**config.mk**
```make
export PLATFORM = ihp-sg13g2
export DESIGN_NAME = cla_adder_pipe
export DESIGN_NICKNAME = d
export VERILOG_FILES = /design/src/rtl/cla_adder_pipe.sv
export SDC_FILE = /design/constraint.sdc
export NUM_CORES = 1
export LEC_CHECK = 0
export BUFFER_PORTS_ARGS = -buffer_cell sg13g2_buf_2
export CAP_MARGIN = 20
export CORE_MARGIN = 20
export CORE_UTILIZATION = 30
export DETAILED_ROUTE_END_ITERATION = 10
export GPL_ROUTABILITY_DRIVEN = 1
export SLEW_MARGIN = 20
export SYNTH_ARGS = -nofsm -noshare
export SYNTH_HDL_FRONTEND = slang
export SYNTH_SLANG_ARGS = --single-unit
```
**constraint.sdc**
```tcl
create_clock -name clk -period 1.1 [get_ports clk]
set_input_delay 0 -clock clk [delete_from_list [all_inputs] [get_ports clk]]
set_output_delay 0 -clock clk [all_outputs]
set_load 0.005 [all_outputs]
```
**src/rtl/cla_adder_pipe.sv**
```systemverilog
// Pipelined carry-lookahead adder/subtractor; stage k resolves its slice of GROUP-bit lookahead groups.
// Latency STAGES cycles from acceptance to out_valid; throughput one result per cycle.
// Backpressure: one global enable (!out_valid | out_ready) freezes every stage; in_ready mirrors it.
module cla_adder_pipe #(
    parameter int WIDTH  = 16,
    parameter int GROUP  = 4,
    parameter int STAGES = 2
) (
    input  logic             clk,
    input  logic             rst,
    input  logic             in_valid,
    output logic             in_ready,
    input  logic [WIDTH-1:0] a,
    input  logic [WIDTH-1:0] b,
    input  logic             cin,
    input  logic             sub,
    output logic             out_valid,
    input  logic             out_ready,
    output logic [WIDTH-1:0] s,
    output logic             cout,
    output logic             ovf
);

    localparam int NGRP = WIDTH / GROUP;   // lookahead groups across the word
    localparam int GPS  = NGRP / STAGES;   // groups resolved per stage
    localparam int SW   = GPS * GROUP;     // bits resolved per stage

    // Bit-level lookahead inside one group: every carry is a flat
    // sum-of-products of g/p and the group carry-in, never a ripple.
    function automatic logic [GROUP:0] grp_carry(input logic [GROUP-1:0] g,
                                                 input logic [GROUP-1:0] p,
                                                 input logic             ci);
        logic [GROUP:0] c;
        logic           term;
        c    = '0;
        c[0] = ci;
        for (int j = 1; j <= GROUP; j++) begin
            c[j] = ci;
            for (int i = 0; i < j; i++) c[j] = c[j] & p[i];
            for (int i = 0; i < j; i++) begin
                term = g[i];
                for (int m = i + 1; m < j; m++) term = term & p[m];
                c[j] = c[j] | term;
            end
        end
        return c;
    endfunction

    // Group-level lookahead over the groups owned by one stage.
    function automatic logic [GPS:0] stg_carry(input logic [GPS-1:0] g,
                                               input logic [GPS-1:0] p,
                                               input logic           ci);
        logic [GPS:0] c;
        logic         term;
        c    = '0;
        c[0] = ci;
        for (int j = 1; j <= GPS; j++) begin
            c[j] = ci;
            for (int i = 0; i < j; i++) c[j] = c[j] & p[i];
            for (int i = 0; i < j; i++) begin
                term = g[i];
                for (int m = i + 1; m < j; m++) term = term & p[m];
                c[j] = c[j] | term;
            end
        end
        return c;
    endfunction

    // Resolve one stage slice: returns {carry_out, sum[SW-1:0]}.
    function automatic logic [SW:0] stage_resolve(input logic [SW-1:0] x,
                                                  input logic [SW-1:0] y,
                                                  input logic          ci);
        logic [SW-1:0]  bg, bp, sum;
        logic [GPS-1:0] gg, gp;
        logic [GPS:0]   gc;
        logic [GROUP:0] bc;
        bg  = x & y;
        bp  = x ^ y;
        sum = '0;
        gg  = '0;
        gp  = '0;
        for (int i = 0; i < GPS; i++) begin
            bc    = grp_carry(bg[i*GROUP +: GROUP], bp[i*GROUP +: GROUP], 1'b0);
            gg[i] = bc[GROUP];
            gp[i] = &bp[i*GROUP +: GROUP];
        end
        gc = stg_carry(gg, gp, ci);
        for (int i = 0; i < GPS; i++) begin
            bc = grp_carry(bg[i*GROUP +: GROUP], bp[i*GROUP +: GROUP], gc[i]);
            sum[i*GROUP +: GROUP] = bp[i*GROUP +: GROUP] ^ bc[GROUP-1:0];
        end
        return {gc[GPS], sum};
    endfunction

    logic             en;
    logic [WIDTH-1:0] beff;
    logic             c0;

    // Subtract is a + ~b + 1, so cin is replaced by a forced carry-in.
    assign beff     = sub ? ~b : b;
    assign c0       = sub | cin;
    assign en       = !out_valid | out_ready;
    assign in_ready = en;

    for (genvar k = 0; k < STAGES; k++) begin : stg
        localparam int LO      = k * SW;        // first bit resolved here
        localparam int HI_NEXT = (k + 1) * SW;  // first bit left for later stages

        logic [WIDTH-1:LO]  a_in, b_in;         // still-unresolved operand bits
        logic               c_in, am_in, bm_in, v_in;
        logic [HI_NEXT-1:0] sum_acc;            // all sum bits known after this stage
        logic [SW:0]        res;

        assign res = stage_resolve(a_in[LO+SW-1:LO], b_in[LO+SW-1:LO], c_in);

        if (k == 0) begin : g_src
            assign a_in    = a;
            assign b_in    = beff;
            assign c_in    = c0;
            assign am_in   = a[WIDTH-1];
            assign bm_in   = beff[WIDTH-1];
            assign v_in    = in_valid;
            assign sum_acc = res[SW-1:0];
        end else begin : g_src
            assign a_in    = stg[k-1].g_reg.a_q;
            assign b_in    = stg[k-1].g_reg.b_q;
            assign c_in    = stg[k-1].g_reg.c_q;
            assign am_in   = stg[k-1].g_reg.am_q;
            assign bm_in   = stg[k-1].g_reg.bm_q;
            assign v_in    = stg[k-1].g_reg.v_q;
            assign sum_acc = {res[SW-1:0], stg[k-1].g_reg.sum_q};
        end

        if (k < STAGES - 1) begin : g_reg
            logic [WIDTH-1:HI_NEXT] a_q, b_q;
            logic [HI_NEXT-1:0]     sum_q;
            logic                   c_q, am_q, bm_q, v_q;

            // Inter-stage register: resolved low sum, pending upper operands, boundary carry.
            always_ff @(posedge clk or posedge rst) begin
                if (rst) begin
                    a_q   <= '0;
                    b_q   <= '0;
                    sum_q <= '0;
                    c_q   <= 1'b0;
                    am_q  <= 1'b0;
                    bm_q  <= 1'b0;
                    v_q   <= 1'b0;
                end else if (en) begin
                    a_q   <= a_in[WIDTH-1:HI_NEXT];
                    b_q   <= b_in[WIDTH-1:HI_NEXT];
                    sum_q <= sum_acc;
                    c_q   <= res[SW];
                    am_q  <= am_in;
                    bm_q  <= bm_in;
                    v_q   <= v_in;
                end
            end
        end else begin : g_out
            // Output register: full result plus signed overflow from the operand MSBs.
            always_ff @(posedge clk or posedge rst) begin
                if (rst) begin
                    out_valid <= 1'b0;
                    s         <= '0;
                    cout      <= 1'b0;
                    ovf       <= 1'b0;
                end else if (en) begin
                    out_valid <= v_in;
                    s         <= sum_acc;
                    cout      <= res[SW];
                    ovf       <= (am_in == bm_in) & (sum_acc[WIDTH-1] != am_in);
                end
            end
        end
    end

endmodule

```
# --- Word-level counts from Yosys, hierarchy flattened ---
# Cells that the tools add are included.
classes:
  eq_ne: 2
  mux: 1
  bitwise_logic: 96
  n_reduce_logical: 5
op_table:
  columns: ["cell", "count"]
  rows:
  - ["OR 1 bit", 44]
  - ["AND 1 bit", 43]
  - ["AND 8 bit", 2]
  - ["2-to-1 mux 16 bit", 1]
  - ["NOT 16 bit", 1]
  - ["AND reduction 4 bit", 4]
  - ["bitwise XOR 4 bit", 4]
  - ["bitwise XOR 8 bit", 2]
  - ["equality test 1 bit", 1]
  - ["zero test 1 bit", 1]
  - ["!= test 1 bit", 1]
word_totals:
  ff_bits: 47
  elab_cells: 115

# --- Logic depth before layout (Yosys ltp) ---
# Gate-level depths: netlist (run 1).
depth:
  ltp_word: 17
  mapped_depth: 8

# --- Worst setup path after synthesis (run 1) ---
# No wires, ideal clock.
synth_timing:
  kind: "flip-flop to flip-flop"
  from: "register stg[0].g_reg.a_q[8] (netlist bit)"
  to: "register s[15]"
  arrival_ns: 1.091
  required_time_ns: 0.972
  path_slack_ns: -0.119
  stages_incl_launch_ff: 8
  path_buffers: 0
  period_less_slack_ns: 1.219
  cell_sequence: "dfrbpq_1 o21ai_1 a21o_2 nand4_1 nand4_1 nand3_1 xnor2_1 o21ai_1"
synth_via:
  elab_chain_cells: 15
  word_cells_on_any_way: 18
  classes_between: "17 x bitwise; 1 x reduce/logical"
synth_rtl:
  columns: ["element", "line_no", "text"]
  rows:
  - ["from (decl)", "135", "logic [WIDTH-1:HI_NEXT] a_q, b_q;"]
  - ["from (signal assigned)", "150", "a_q <= a_in[WIDTH-1:HI_NEXT];"]
  - ["AND 8 bit", "77", "bg = x & y;"]
  - ["AND 1 bit (2 in a row)", null, null]
  - ["AND 1 bit", "42", "for (int m = i + 1; m < j; m++) term = term & p[m];"]
  - ["OR 1 bit (3 in a row)", "43", "c[j] = c[j] | term;"]
  - ["OR 1 bit (*)", "63", "c[j] = c[j] | term;"]
  - ["AND 1 bit (*) (2 in a row)", "39", "for (int i = 0; i < j; i++) c[j] = c[j] & p[i];"]
  - ["AND 1 bit (*)", null, null]
  - ["OR 1 bit (*) (3 in a row)", "43", null]
  - ["bitwise XOR 4 bit (*)", "90", "sum[i*GROUP +: GROUP] = bp[i*GROUP +: GROUP] ^ bc[GROUP-1:0];"]
  - ["to (signal assigned)", "169", "s <= sum_acc;"]
  - ["to (decl)", "19", "output logic [WIDTH-1:0] s,"]
# Mark *: on every way between the ends. The rest lies on a longest branch, timed or not.
# A chain may end at the register's enable or synchronous reset.

# --- Worst setup path in the final report (run 1) ---
# Same ends and word-level chain as after synthesis.

==> run summary, run 1 <==
- **capture point of the worst reg-to-reg path** s[15]
- **number of diodes** 0
- **highest metal layer with signal wires** Metal4
- **post-synthesis average cell area** 16.49 sq um
- **relative contribution of the clock network to total power** 0.150
- **register-to-register path setup slack** -200 ps
- **TritonCTS buffer count** 9
- **delay contributed by the slowest stage of the critical path** 190 ps
- **clk buf depth** 2
- **Internal Dissipation** 0.003802 W
- **wire length of the first global-routing pass** 15.65 mm
- **violated checks** negative setup slack
- **Worst Slack Setup Final** -198.4 ps
- **arrival time of data at the critical path endpoint** 1400 ps
- **IO Count** 58
- **critical-path cell list** o21ai_1, a21o_1, nand4_1, nand4_1, nand3_1, buf_4, xnor2_1, o21ai_1
- **post-detailed-routing wire length** 9.763 mm
- **Placer Congestion** 0.5327
- **minimum clock period after layout** 1298 ps
- **cell with the largest stage delay on the worst path** dfrbpq_2
- **Tcrit/Tclk final** 1.180
- **Skew-Pair Late Insertion Delay** 230 ps
- **number of tapcells** 0
- **TritonCTS clock tree** built
- **Reg2Reg Depth** 8
- **most frequently used cell type in the post-synthesis netlist** dfrbpq_1
- **slew margin rel.** 0.8731
- **total number of nets in the final design** 487
- **RSZ-0062 raised after global routing** true
- **Buffers on Ports** 57
- **Num Clock Sinks** 45
- **CP Capture Type** flop
- **critical-path maximum fanout** 5
- **origin of the worst setup path** stg[0].g_reg.a_q[8]
- **DIE HEIGHT** 166.3 um
- **combinational power share** 0.260
- **deepest level of the CTS H-tree** 3
- **number of failing hold endpoints at the final stage** 0
- **std cell rows** 32
- **Synth cell types** 28
- **CP Buf/Inv Count** 1
- **total power density per cell area** 776.3 nW/um^2
- **start-to-end type of the worst setup path** reg2reg
- **clock root buffer master** buf_4
- **worst clock skew** 6.390 ps
- **first-pass iteration count of the detailed router** 4
- **worst min-delay path category** in2reg
- **per-cell via count in the routed design** 5.419
- **part of the power in registers** 0.590
- **net count of the mapped netlist** 328
- **area overhead of the layout relative to synthesis** 32.85%
- **DP HPWL** 7.796 mm
- **combined global-route utilization of all metal layers** 0.04821
- **total of flip-flops plus latches after synthesis** 45
- **area of the die** 27640 sq um
- **WP data required** 1200 ps
- **pin count of the biggest net entering global routing** 9
- **count of placed standard cells in the final layout, fillers left out** 454
- **final setup violation count** 7
- **# placed instances** 417
- **outcome** complete, but fails checks
- **total Metal4 wirelength after detailed routing** 74 um
- **pins over their fanout limit** 0
- **end of the critical path** s[15]
- **chip width** 166.3 um
- **startpoint kind of the worst setup timing path** flop
- **summed instance area of the synthesized netlist** 4783 sq um
- **Clock Pin Slew Worst Setup and Hold Paths** 50 ps
- **switching pwr** 0.001131 W
- **combined flip-flop and latch cell area** 2208 sq um
- **launch point of the worst reg-to-reg path** stg[0].g_reg.a_q[8]
- **layout cell share with drive strength beyond 1** 0.1960
- **share of total power consumed by net switching** 0.2292
- **Leakage** 582.5 nW
- **Metal2 wire length** 5.166 mm
- **predominant post-synthesis flop cell** dfrbpq_1
- **leading area contributor after synthesis** dfrbpq_1
- **Ys Warns** 1
- **total number of cells along the worst setup path** 8
- **Floorplan Core Area** 15210 sq um
- **share of the synthesized area in the top cell type** 0.4610
- **post-layout utilization of the core** 0.4177
- **gr ovfl total** 0
- **Max rail drop VDD** 17070 uV
- **maximum frequency from static timing analysis** 0.7702 GHz
- **Max-Cap Viols** 0
- **DRC violation total after the first TritonRoute iteration** 98
- **wire length on Metal3** 4.522 mm
- **Largest delay share family, worst path** compound AO/OA/AOI/OAI gates
- **ranking of synthesized cells by area** dfrbpq_1 (46%), xnor2_1 (9.4%), o21ai_1 (6.6%)
- **Commonest cells post-synth** dfrbpq_1 (45), o21ai_1 (35), nand2_1 (33), xnor2_1 (31), a21oi_1 (22)
- **starting density of the core** 0.3144
- **Gate Count Post-Synth** 290
- **number of remaining DRC errors** 0
- **sequential-to-total area share from yosys stat** 0.4610
- **worst-margin pin slew** 318.2 ps
- **Final Slew Violations** 0
- **Antenna Nets Post-Route** 0
- **vias in the first global route** 2592
- **number of filler cells placed in the layout** 984
- **count of vias placed by the detailed router** 2460
- **number of antenna violations at the first check in global routing** 0
- **area of the multi-input gates** 2446 sq um
- **routed length per instance** 21.50 um
==> registers in the layout (all words and copies together), names as in the netlist <==
name / count
cout: 1
out_valid: 1
ovf: 1
s: 16
stg.g_reg.a_q: 7
stg.g_reg.am_q: 1
stg.g_reg.b_q: 7
stg.g_reg.bm_q: 1
stg.g_reg.c_q: 1
stg.g_reg.sum_q: 8
stg.g_reg.v_q: 1
==> layer usage <==
metal   track usage  up-vias
Metal5            0        -
Metal4            0        0
Metal3      0.08218       22
Metal2       0.1141     1080
Metal1            -     1358
==> area by class of cell <==
cell class	instances	share of cell area
clock buffers	13	0.02513
clock inverters	3	0.002570
repair buffers	159	0.2313
flip-flops and latches	45	0.3475
inverters	10	0.008567
multi-input cells	224	0.3849
==> worst min-delay path: cells and delay by family <==
family                 cells  cell delay (ps)
AOI/OAI and AO/OA          2              150
buffers and inverters      1               80
==> power groups by stage <==
stage               clock network [W]  registers [W]  logic, W
finish                       0.000740        0.00291   0.00128
global route                 0.000822        0.00295   0.00142
CTS                          0.000762        0.00292   0.00129
detailed placement                  0        0.00295   0.00121
global placement                    0        0.00294   0.00118
floorplan                           0        0.00293  0.000650
==> per-stage QoR <==
step / setup slack [ps] / cell area (sq um) / TNS (ps) / hold WS (ps) / total power (W)
finish: -198.4 / 6354 / -1023 / 34.25 / 0.004933
global route: -290.0 / 6354 / -1716 / 35.62 / 0.005195
CTS: -160.0 / 6356 / -735.0 / 38.17 / 0.004974
detailed placement: -180.7 / 5841 / -983.7 / 190.3 / 0.004154
global placement: -103.7 / 5841 / -406.0 / 191.5 / 0.004123
floorplan: -82.33 / 4786 / -199.8 / 129.2 / 0.003577
==> cells in the final DEF, fill, tap and decap left out, drive strengths merged, types with 13 or more instances in the layout <==
| master | count |
|---|---|
| nor2 | 14 |
| inv | 13 |
| dlygate4sd3 | 17 |
| buf | 155 |
| dfrbpq | 45 |
| nand2 | 33 |
| mux2 | 17 |
| xnor2 | 31 |
| a21oi | 22 |
| o21ai | 35 |
==> kinds of logic (layout without fill, tap and decap cells) <==
family,after synthesis,after routing,synth area share
buffers and inverters,21,185,0.03149
DFF,45,45,0.4610
and+or+nand+nor,89,89,0.1571
AOI/OAI and AO/OA,76,76,0.1581
muxes,17,17,0.06487
xor gates and xnor gates,42,42,0.1275
==> worst min path at each step <==
| stage | startpoint | depth (start not counted) | end | slack [ps] |
|---|---|---|---|---|
| 3_5_place_dp | a[11] | 2 | stg[0].g_reg.a_q[11] | 190 |
| 6_report | a[7] | 3 | stg[0].g_reg.c_q | 30 |
| 3_3_place_gp | a[14] | 2 | stg[0].g_reg.a_q[14] | 190 |
| 5_1_grt | a[7] | 3 | stg[0].g_reg.c_q | 40 |
| 4_1_cts | a[7] | 3 | stg[0].g_reg.c_q | 40 |
| 2_1_floorplan | a[15] | 1 | stg[0].g_reg.am_q | 130 |
==> repair_timing <==
| action | CTS | global route |
|---|---|---|
| setup buffers | 5 | 3 |
| setup endpoints to repair | 7 | 8 |
| pin swaps | 10 | 9 |
| hold buffers | 17 | 0 |
| gates resized for setup | 4 | 3 |
| hold endpoints to repair | 17 | 0 |
Note: power is estimated with default switching activity, not from simulation.
==> run 2, diff against run 1 <==
- PLACE_DENSITY: not set -> 0.55
==> run 2 against run 1 <==
Net effect: the run still ends with negative setup slack unresolved; clock skew about the same; die area unchanged; first-iteration DRC count decreased by 16%; routed wire length decreased by 0.49%; non-clock buffer count unchanged; maximum frequency increased by 5.6%; via count decreased by 0.81%; critical path depth unchanged; critical path type unchanged; critical endpoint unchanged.
==> run summary, run 2 (same netlist as run 1, synthesis figures left out) <==
- **DRC violation total after the first TritonRoute iteration** 82
- **worst min-delay path category** in2reg
- **Max rail drop VDD** 13140 uV
- **arrival time of data at the critical path endpoint** 1330 ps
- **CP Capture Type** flop
- **outcome** complete, but fails checks
- **WP data required** 1200 ps
- **Reg2Reg Depth** 8
- **violated checks** negative setup slack
- **layout cell share with drive strength beyond 1** 0.2004
- **number of failing hold endpoints at the final stage** 0
- **combined global-route utilization of all metal layers** 0.04779
- **number of tapcells** 0
- **count of vias placed by the detailed router** 2440
- **DIE HEIGHT** 166.3 um
- **combinational power share** 0.254
- **Num Clock Sinks** 45
- **Tcrit/Tclk final** 1.118
- **number of diodes** 0
- **area of the die** 27640 sq um
- **Antenna Nets Post-Route** 0
- **Leakage** 584.8 nW
- **chip width** 166.3 um
- **maximum frequency from static timing analysis** 0.8134 GHz
- **Final Slew Violations** 0
- **routed length per instance** 21.40 um
- **clock root buffer master** buf_4
- **deepest level of the CTS H-tree** 3
- **end of the critical path** s[15]
- **total number of nets in the final design** 487
- **launch point of the worst reg-to-reg path** stg[0].g_reg.b_q[8]
- **leading cell type in the layout, fill and taps excluded** buf_1
- **DP HPWL** 7.724 mm
- **commonest cells after routing, fill and taps aside** buf_1 (74), buf_2 (68), dfrbpq_1 (43)
- **register with the most flip-flops** s
- **Worst Slack Setup Final** -129.3 ps
- **final setup violation count** 7
- **gr ovfl total** 0
- **capture point of the worst reg-to-reg path** s[15]
- **Max-Cap Viols** 0
- **RSZ-0062 raised after global routing** true
- **post-layout utilization of the core** 0.4177
- **Clock Pin Slew Worst Setup and Hold Paths** 50 ps
- **clk buf depth** 2
- **Largest regs** s (16), stg.g_reg.sum_q (8)
- **number of remaining DRC errors** 0
- **post-detailed-routing wire length** 9.715 mm
- **startpoint kind of the worst setup timing path** flop
- **switching pwr** 0.001101 W
- **first-pass iteration count of the detailed router** 4
- **starting density of the core** 0.3144
- **vias in the first global route** 2582
- **wire length of the first global-routing pass** 15.50 mm
- **GRT Metal2 Usage** 0.1095
- **critical-path maximum fanout** 5
- **most crowded layer after global routing** Metal2
- **per-cell via count in the routed design** 5.374
- **IO Count** 58
- **worst-margin pin slew** 311.7 ps
- **TritonCTS clock tree** built
- **TritonCTS buffer count** 9
- **start-to-end type of the worst setup path** reg2reg
- **GRT Metal3 Usage** 0.08416
- **number of antenna violations at the first check in global routing** 0
- **relative contribution of the clock network to total power** 0.148
- **pins over their fanout limit** 0
- **minimum clock period after layout** 1229 ps
- **number of filler cells placed in the layout** 976
- **part of the power in registers** 0.599
- **total power density per cell area** 770.6 nW/um^2
- **share of total power consumed by net switching** 0.2249
- **register-to-register path setup slack** -130 ps
- **slew margin rel.** 0.8757
- **minimum setup slack after placement** -108.8 ps
- **Floorplan Core Area** 15210 sq um
- **pin count of the biggest net entering global routing** 9
- **Buffers on Ports** 57
- **Internal Dissipation** 0.003795 W
- **std cell rows** 32
- **max FFs per register** 16
- **Placer Congestion** 0.5222
- **origin of the worst setup path** stg[0].g_reg.b_q[8]
- **area overhead of the layout relative to synthesis** 32.85%
- **worst clock skew** 5.929 ps
- **Metal4 GRT Util** 0
- **Skew-Pair Late Insertion Delay** 230 ps
==> run 2: cell count changes in the layout (fill, tap and decap cells not counted) <==
cell   before  now
buf_1      76   74
buf_4      10   12
buf_2      67   68
buf_8       2    1
==> run 2: layer usage <==
layer,share of wire,routed length (um)
Metal5,0,0
Metal4,0.0073,71
Metal3,0.48,4639
Metal2,0.52,5004
==> run 2: power by group through the flow <==
| stage | combinational, W | clock (W) | sequential (W) |
|---|---|---|---|
| finish | 0.00124 | 0.000722 | 0.00293 |
| global route | 0.00138 | 0.000816 | 0.00297 |
| CTS | 0.00125 | 0.000754 | 0.00294 |
| detailed placement | 0.00119 | 0 | 0.00296 |
| global placement | 0.00118 | 0 | 0.00296 |
| floorplan | 0.000650 | 0 | 0.00293 |
==> run 2: through the flow <==
step | hold WS, ps | total power, W | cells | cell area (sq um) | TNS, ps
final | 27.89 | 0.004897 | 454 | 6354 | -627.8
after global routing | 15.29 | 0.005173 | 454 | 6354 | -1317
after CTS | 5.454 | 0.004943 | 452 | 6325 | -537.8
after detailed placement | 191.1 | 0.004155 | 417 | 5851 | -644.8
after global placement | 192.2 | 0.004140 | 417 | 5851 | -409.4
after floorplan | 129.2 | 0.003577 | 290 | 4786 | -199.8
==> run 2: critical path: stages (launching register included) <==
cell and delay [ps]:
dfrbpq_2 190, o21ai_1 150, a21o_1 150, nand4_1 180, nand4_1 80, nand3_1 90
buf_4 100, xnor2_1 90, o21ai_1 80
==> run 2: worst min-delay path by stage <==
stage               startpoint  depth (start not counted)  slack, ps              endpoint
floorplan                a[15]                          1        130     stg[0].g_reg.am_q
global placement         a[13]                          2        190  stg[0].g_reg.a_q[13]
detailed placement       a[13]                          2        190  stg[0].g_reg.a_q[13]
CTS                      b[12]                          3          5  stg[0].g_reg.b_q[12]
global route              a[7]                          3         20      stg[0].g_reg.c_q
finish                    a[7]                          3         30      stg[0].g_reg.c_q
==> run 2: repair_timing <==
item	4_1_cts	5_1_grt
setup endpoints to repair	6	8
resized for setup	3	2
endpoints found under the hold margin	16	1
hold buffers	16	1
setup buffers	3	1
pin swaps	8	9
==> run 2: layout make-up <==
class                   count  area, sq um  share of cell area
clock buffers              13        159.7             0.02513
repair buffers            159         1470              0.2313
multi-input cells         224         2446              0.3849
inverters                  10        54.43            0.008567
flip-flops and latches     45         2208              0.3475
clock inverters             3        16.33            0.002570
==> run 3, diff against run 2 <==
- CELL_PAD_IN_SITES_DETAIL_PLACEMENT: not set -> 0
- CELL_PAD_IN_SITES_GLOBAL_PLACEMENT: not set -> 1
- PLACE_DENSITY: 0.55 -> 0.64
- clock period: 1.1 -> 1.39 ns (I/O delays scaled with it)
==> run 3 against run 2 <==
Net effect: the flow now finishes without violations; combinational power fell by 29%; routed wire length decreased by 2.5%; sequential power is 20% lower; via count shrank 5.9%.
==> run summary, run 3 (same netlist as run 1, synthesis figures left out) <==
- **pin count of the biggest net entering global routing** 9
- **number of remaining DRC errors** 0
- **slew margin rel.** 0.8750
- **Largest regs** s (16), stg.g_reg.sum_q (8)
- **Num Clock Sinks** 45
- **routed length per instance** 24.05 um
- **chip width** 166.3 um
- **total power density per cell area** 637.4 nW/um^2
- **area overhead of the layout relative to synthesis** 22.95%
- **first-pass iteration count of the detailed router** 4
- **placed standard-cell area** 5425 sq um
- **start-to-end type of the worst setup path** reg2reg
- **capture point of the worst reg-to-reg path** s[15]
- **DRC violation total after the first TritonRoute iteration** 106
- **maximum frequency from static timing analysis** 0.7997 GHz
- **max FFs per register** 16
- **Worst Slack Setup Final** 139.6 ps
- **gr ovfl total** 0
- **Tcrit/Tclk final** 0.8996
- **minimum clock period after layout** 1250 ps
- **per-cell via count in the routed design** 5.827
- **std cell rows** 32
- **number of antenna violations at the first check in global routing** 0
- **IO Count** 58
- **endpoint with the worst hold slack** stg[0].g_reg.c_q
- **Buffers on Ports** 57
- **outcome** completed
- **clk buf depth** 2
- **worst clock skew** 2.630 ps
- **area of all placed cells without fillers** 5880 sq um
- **Leakage** 614.2 nW
- **final setup violation count** 0
- **post-CTS sizing** 0
- **Reg2Reg Depth** 8
- **Final Slew Violations** 0
- **layout cell share with drive strength beyond 1** 0.1954
- **WP data required** 1500 ps
- **minimum setup slack after placement** 103.1 ps
- **Antenna Nets Post-Route** 0
- **area of the die** 27640 sq um
- **register with the most flip-flops** s
- **number of failing hold endpoints at the final stage** 0
- **CP Capture Type** flop
- **worst min-delay path category** in2reg
- **TritonCTS buffer count** 9
- **pins over their fanout limit** 0
- **register-to-register path setup slack** 140 ps
- **number of diodes** 0
- **post-detailed-routing wire length** 9.475 mm
- **Floorplan Core Area** 15210 sq um
- **number of tapcells** 0
- **RSZ-0062 raised after global routing** false
- **startpoint kind of the worst setup timing path** flop
- **DIE HEIGHT** 166.3 um
- **combined global-route utilization of all metal layers** 0.04690
- **leading cell type in the layout, fill and taps excluded** buf_2
- **source of the worst hold timing path** a[7]
- **Hold Crit Depth** 3
- **total number of nets in the final design** 431
- **deepest level of the CTS H-tree** 3
- **arrival time of data at the critical path endpoint** 1360 ps
- **Placer Congestion** 0.5143
- **Max-Cap Viols** 0
- **total negative slack** 0 ps
- **Max rail drop VDD** 6103 uV
- **starting density of the core** 0.3144
- **commonest cells after routing, fill and taps aside** buf_2 (62), dfrbpq_1 (45), o21ai_1 (35)
- **number of filler cells placed in the layout** 975
- **worst-margin pin slew** 313.4 ps
- **launch point of the worst reg-to-reg path** stg[0].g_reg.b_q[8]
- **clock root buffer master** buf_4
- **TritonCTS clock tree** built
- **critical-path maximum fanout** 5
- **vias in the first global route** 2412
- **Clock Pin Slew Worst Setup and Hold Paths** 50 ps
- **DP HPWL** 7.471 mm
- **Skew-Pair Late Insertion Delay** 230 ps
- **count of vias placed by the detailed router** 2296
- **wire length of the first global-routing pass** 14.79 mm
## run 3: cell count changes in the layout (fill, tap and decap cells not counted), sizes merged
cell	delta
dlygate4sd3	+1
buf	-61
## run 3: timing repair
item,4_1_cts,5_1_grt
setup endpoints to repair,0,3
endpoints found under the hold margin,17,0
setup buffers,0,1
hold buffers,18,0
## run 3: worst max path at each step
stage                     endpoint  slack, ps                 from  depth (start not counted)
after floorplan              s[15]        170  stg[0].g_reg.a_q[8]                          7
after global placement       s[15]        150  stg[0].g_reg.b_q[8]                          7
after detailed placement     s[15]        100  stg[0].g_reg.b_q[8]                          7
after CTS                    s[15]         90  stg[0].g_reg.b_q[8]                          7
after global routing         s[14]         30  stg[0].g_reg.b_q[8]                          8
final                        s[15]        140  stg[0].g_reg.b_q[8]                          8
## run 3: layer usage
metal	part of all wire	track usage	vias up	routed length, um
Metal2	0.52	0.1134	1021	4917
Metal4	0.011	0	0	101
Metal5	0	0	-	0
Metal1	-	-	1244	-
Metal3	0.47	0.07809	31	4456
## run 3: area by class of cell
class	count	area [sq um]	share of cell area
multi-input combinational	224	2428	0.4128
clock buffer	9	130.6	0.02222
clock inverter	3	16.33	0.002777
sequential	45	2205	0.3749
inverter	10	54.43	0.009256
timing repair buffer	103	1047	0.1780
## run 3: per-stage QoR
| step | hold WS [ps] | util | total power, W | instances |
|---|---|---|---|---|
| 6_report | 13.37 | 0.3866 | 0.003748 | 394 |
| 5_1_grt | 1.192 | 0.3866 | 0.003954 | 394 |
| 4_1_cts | 8.632 | 0.3856 | 0.003778 | 393 |
| 3_5_place_dp | 191.1 | 0.3566 | 0.003206 | 363 |
| 3_3_place_gp | 189.3 | 0.3566 | 0.003195 | 363 |
| 2_1_floorplan | 129.2 | - | 0.002829 | 290 |
## run 3: power by group
part / switching [W] / internal [W] / total, W
clock network: 0.000294 / 0.000244 / 0.000539
registers: 0.000151 / 0.00218 / 0.00233
logic: 0.000394 / 0.000487 / 0.000880
## run 3: critical path, cell delays in order, from the launching register on
cell and delay (ps):
dfrbpq_1 210, o21ai_1 150, a21o_2 150, nand4_1 160, nand4_1 80, nand3_1 100, buf_4 110, xnor2_1 90
o21ai_1 70
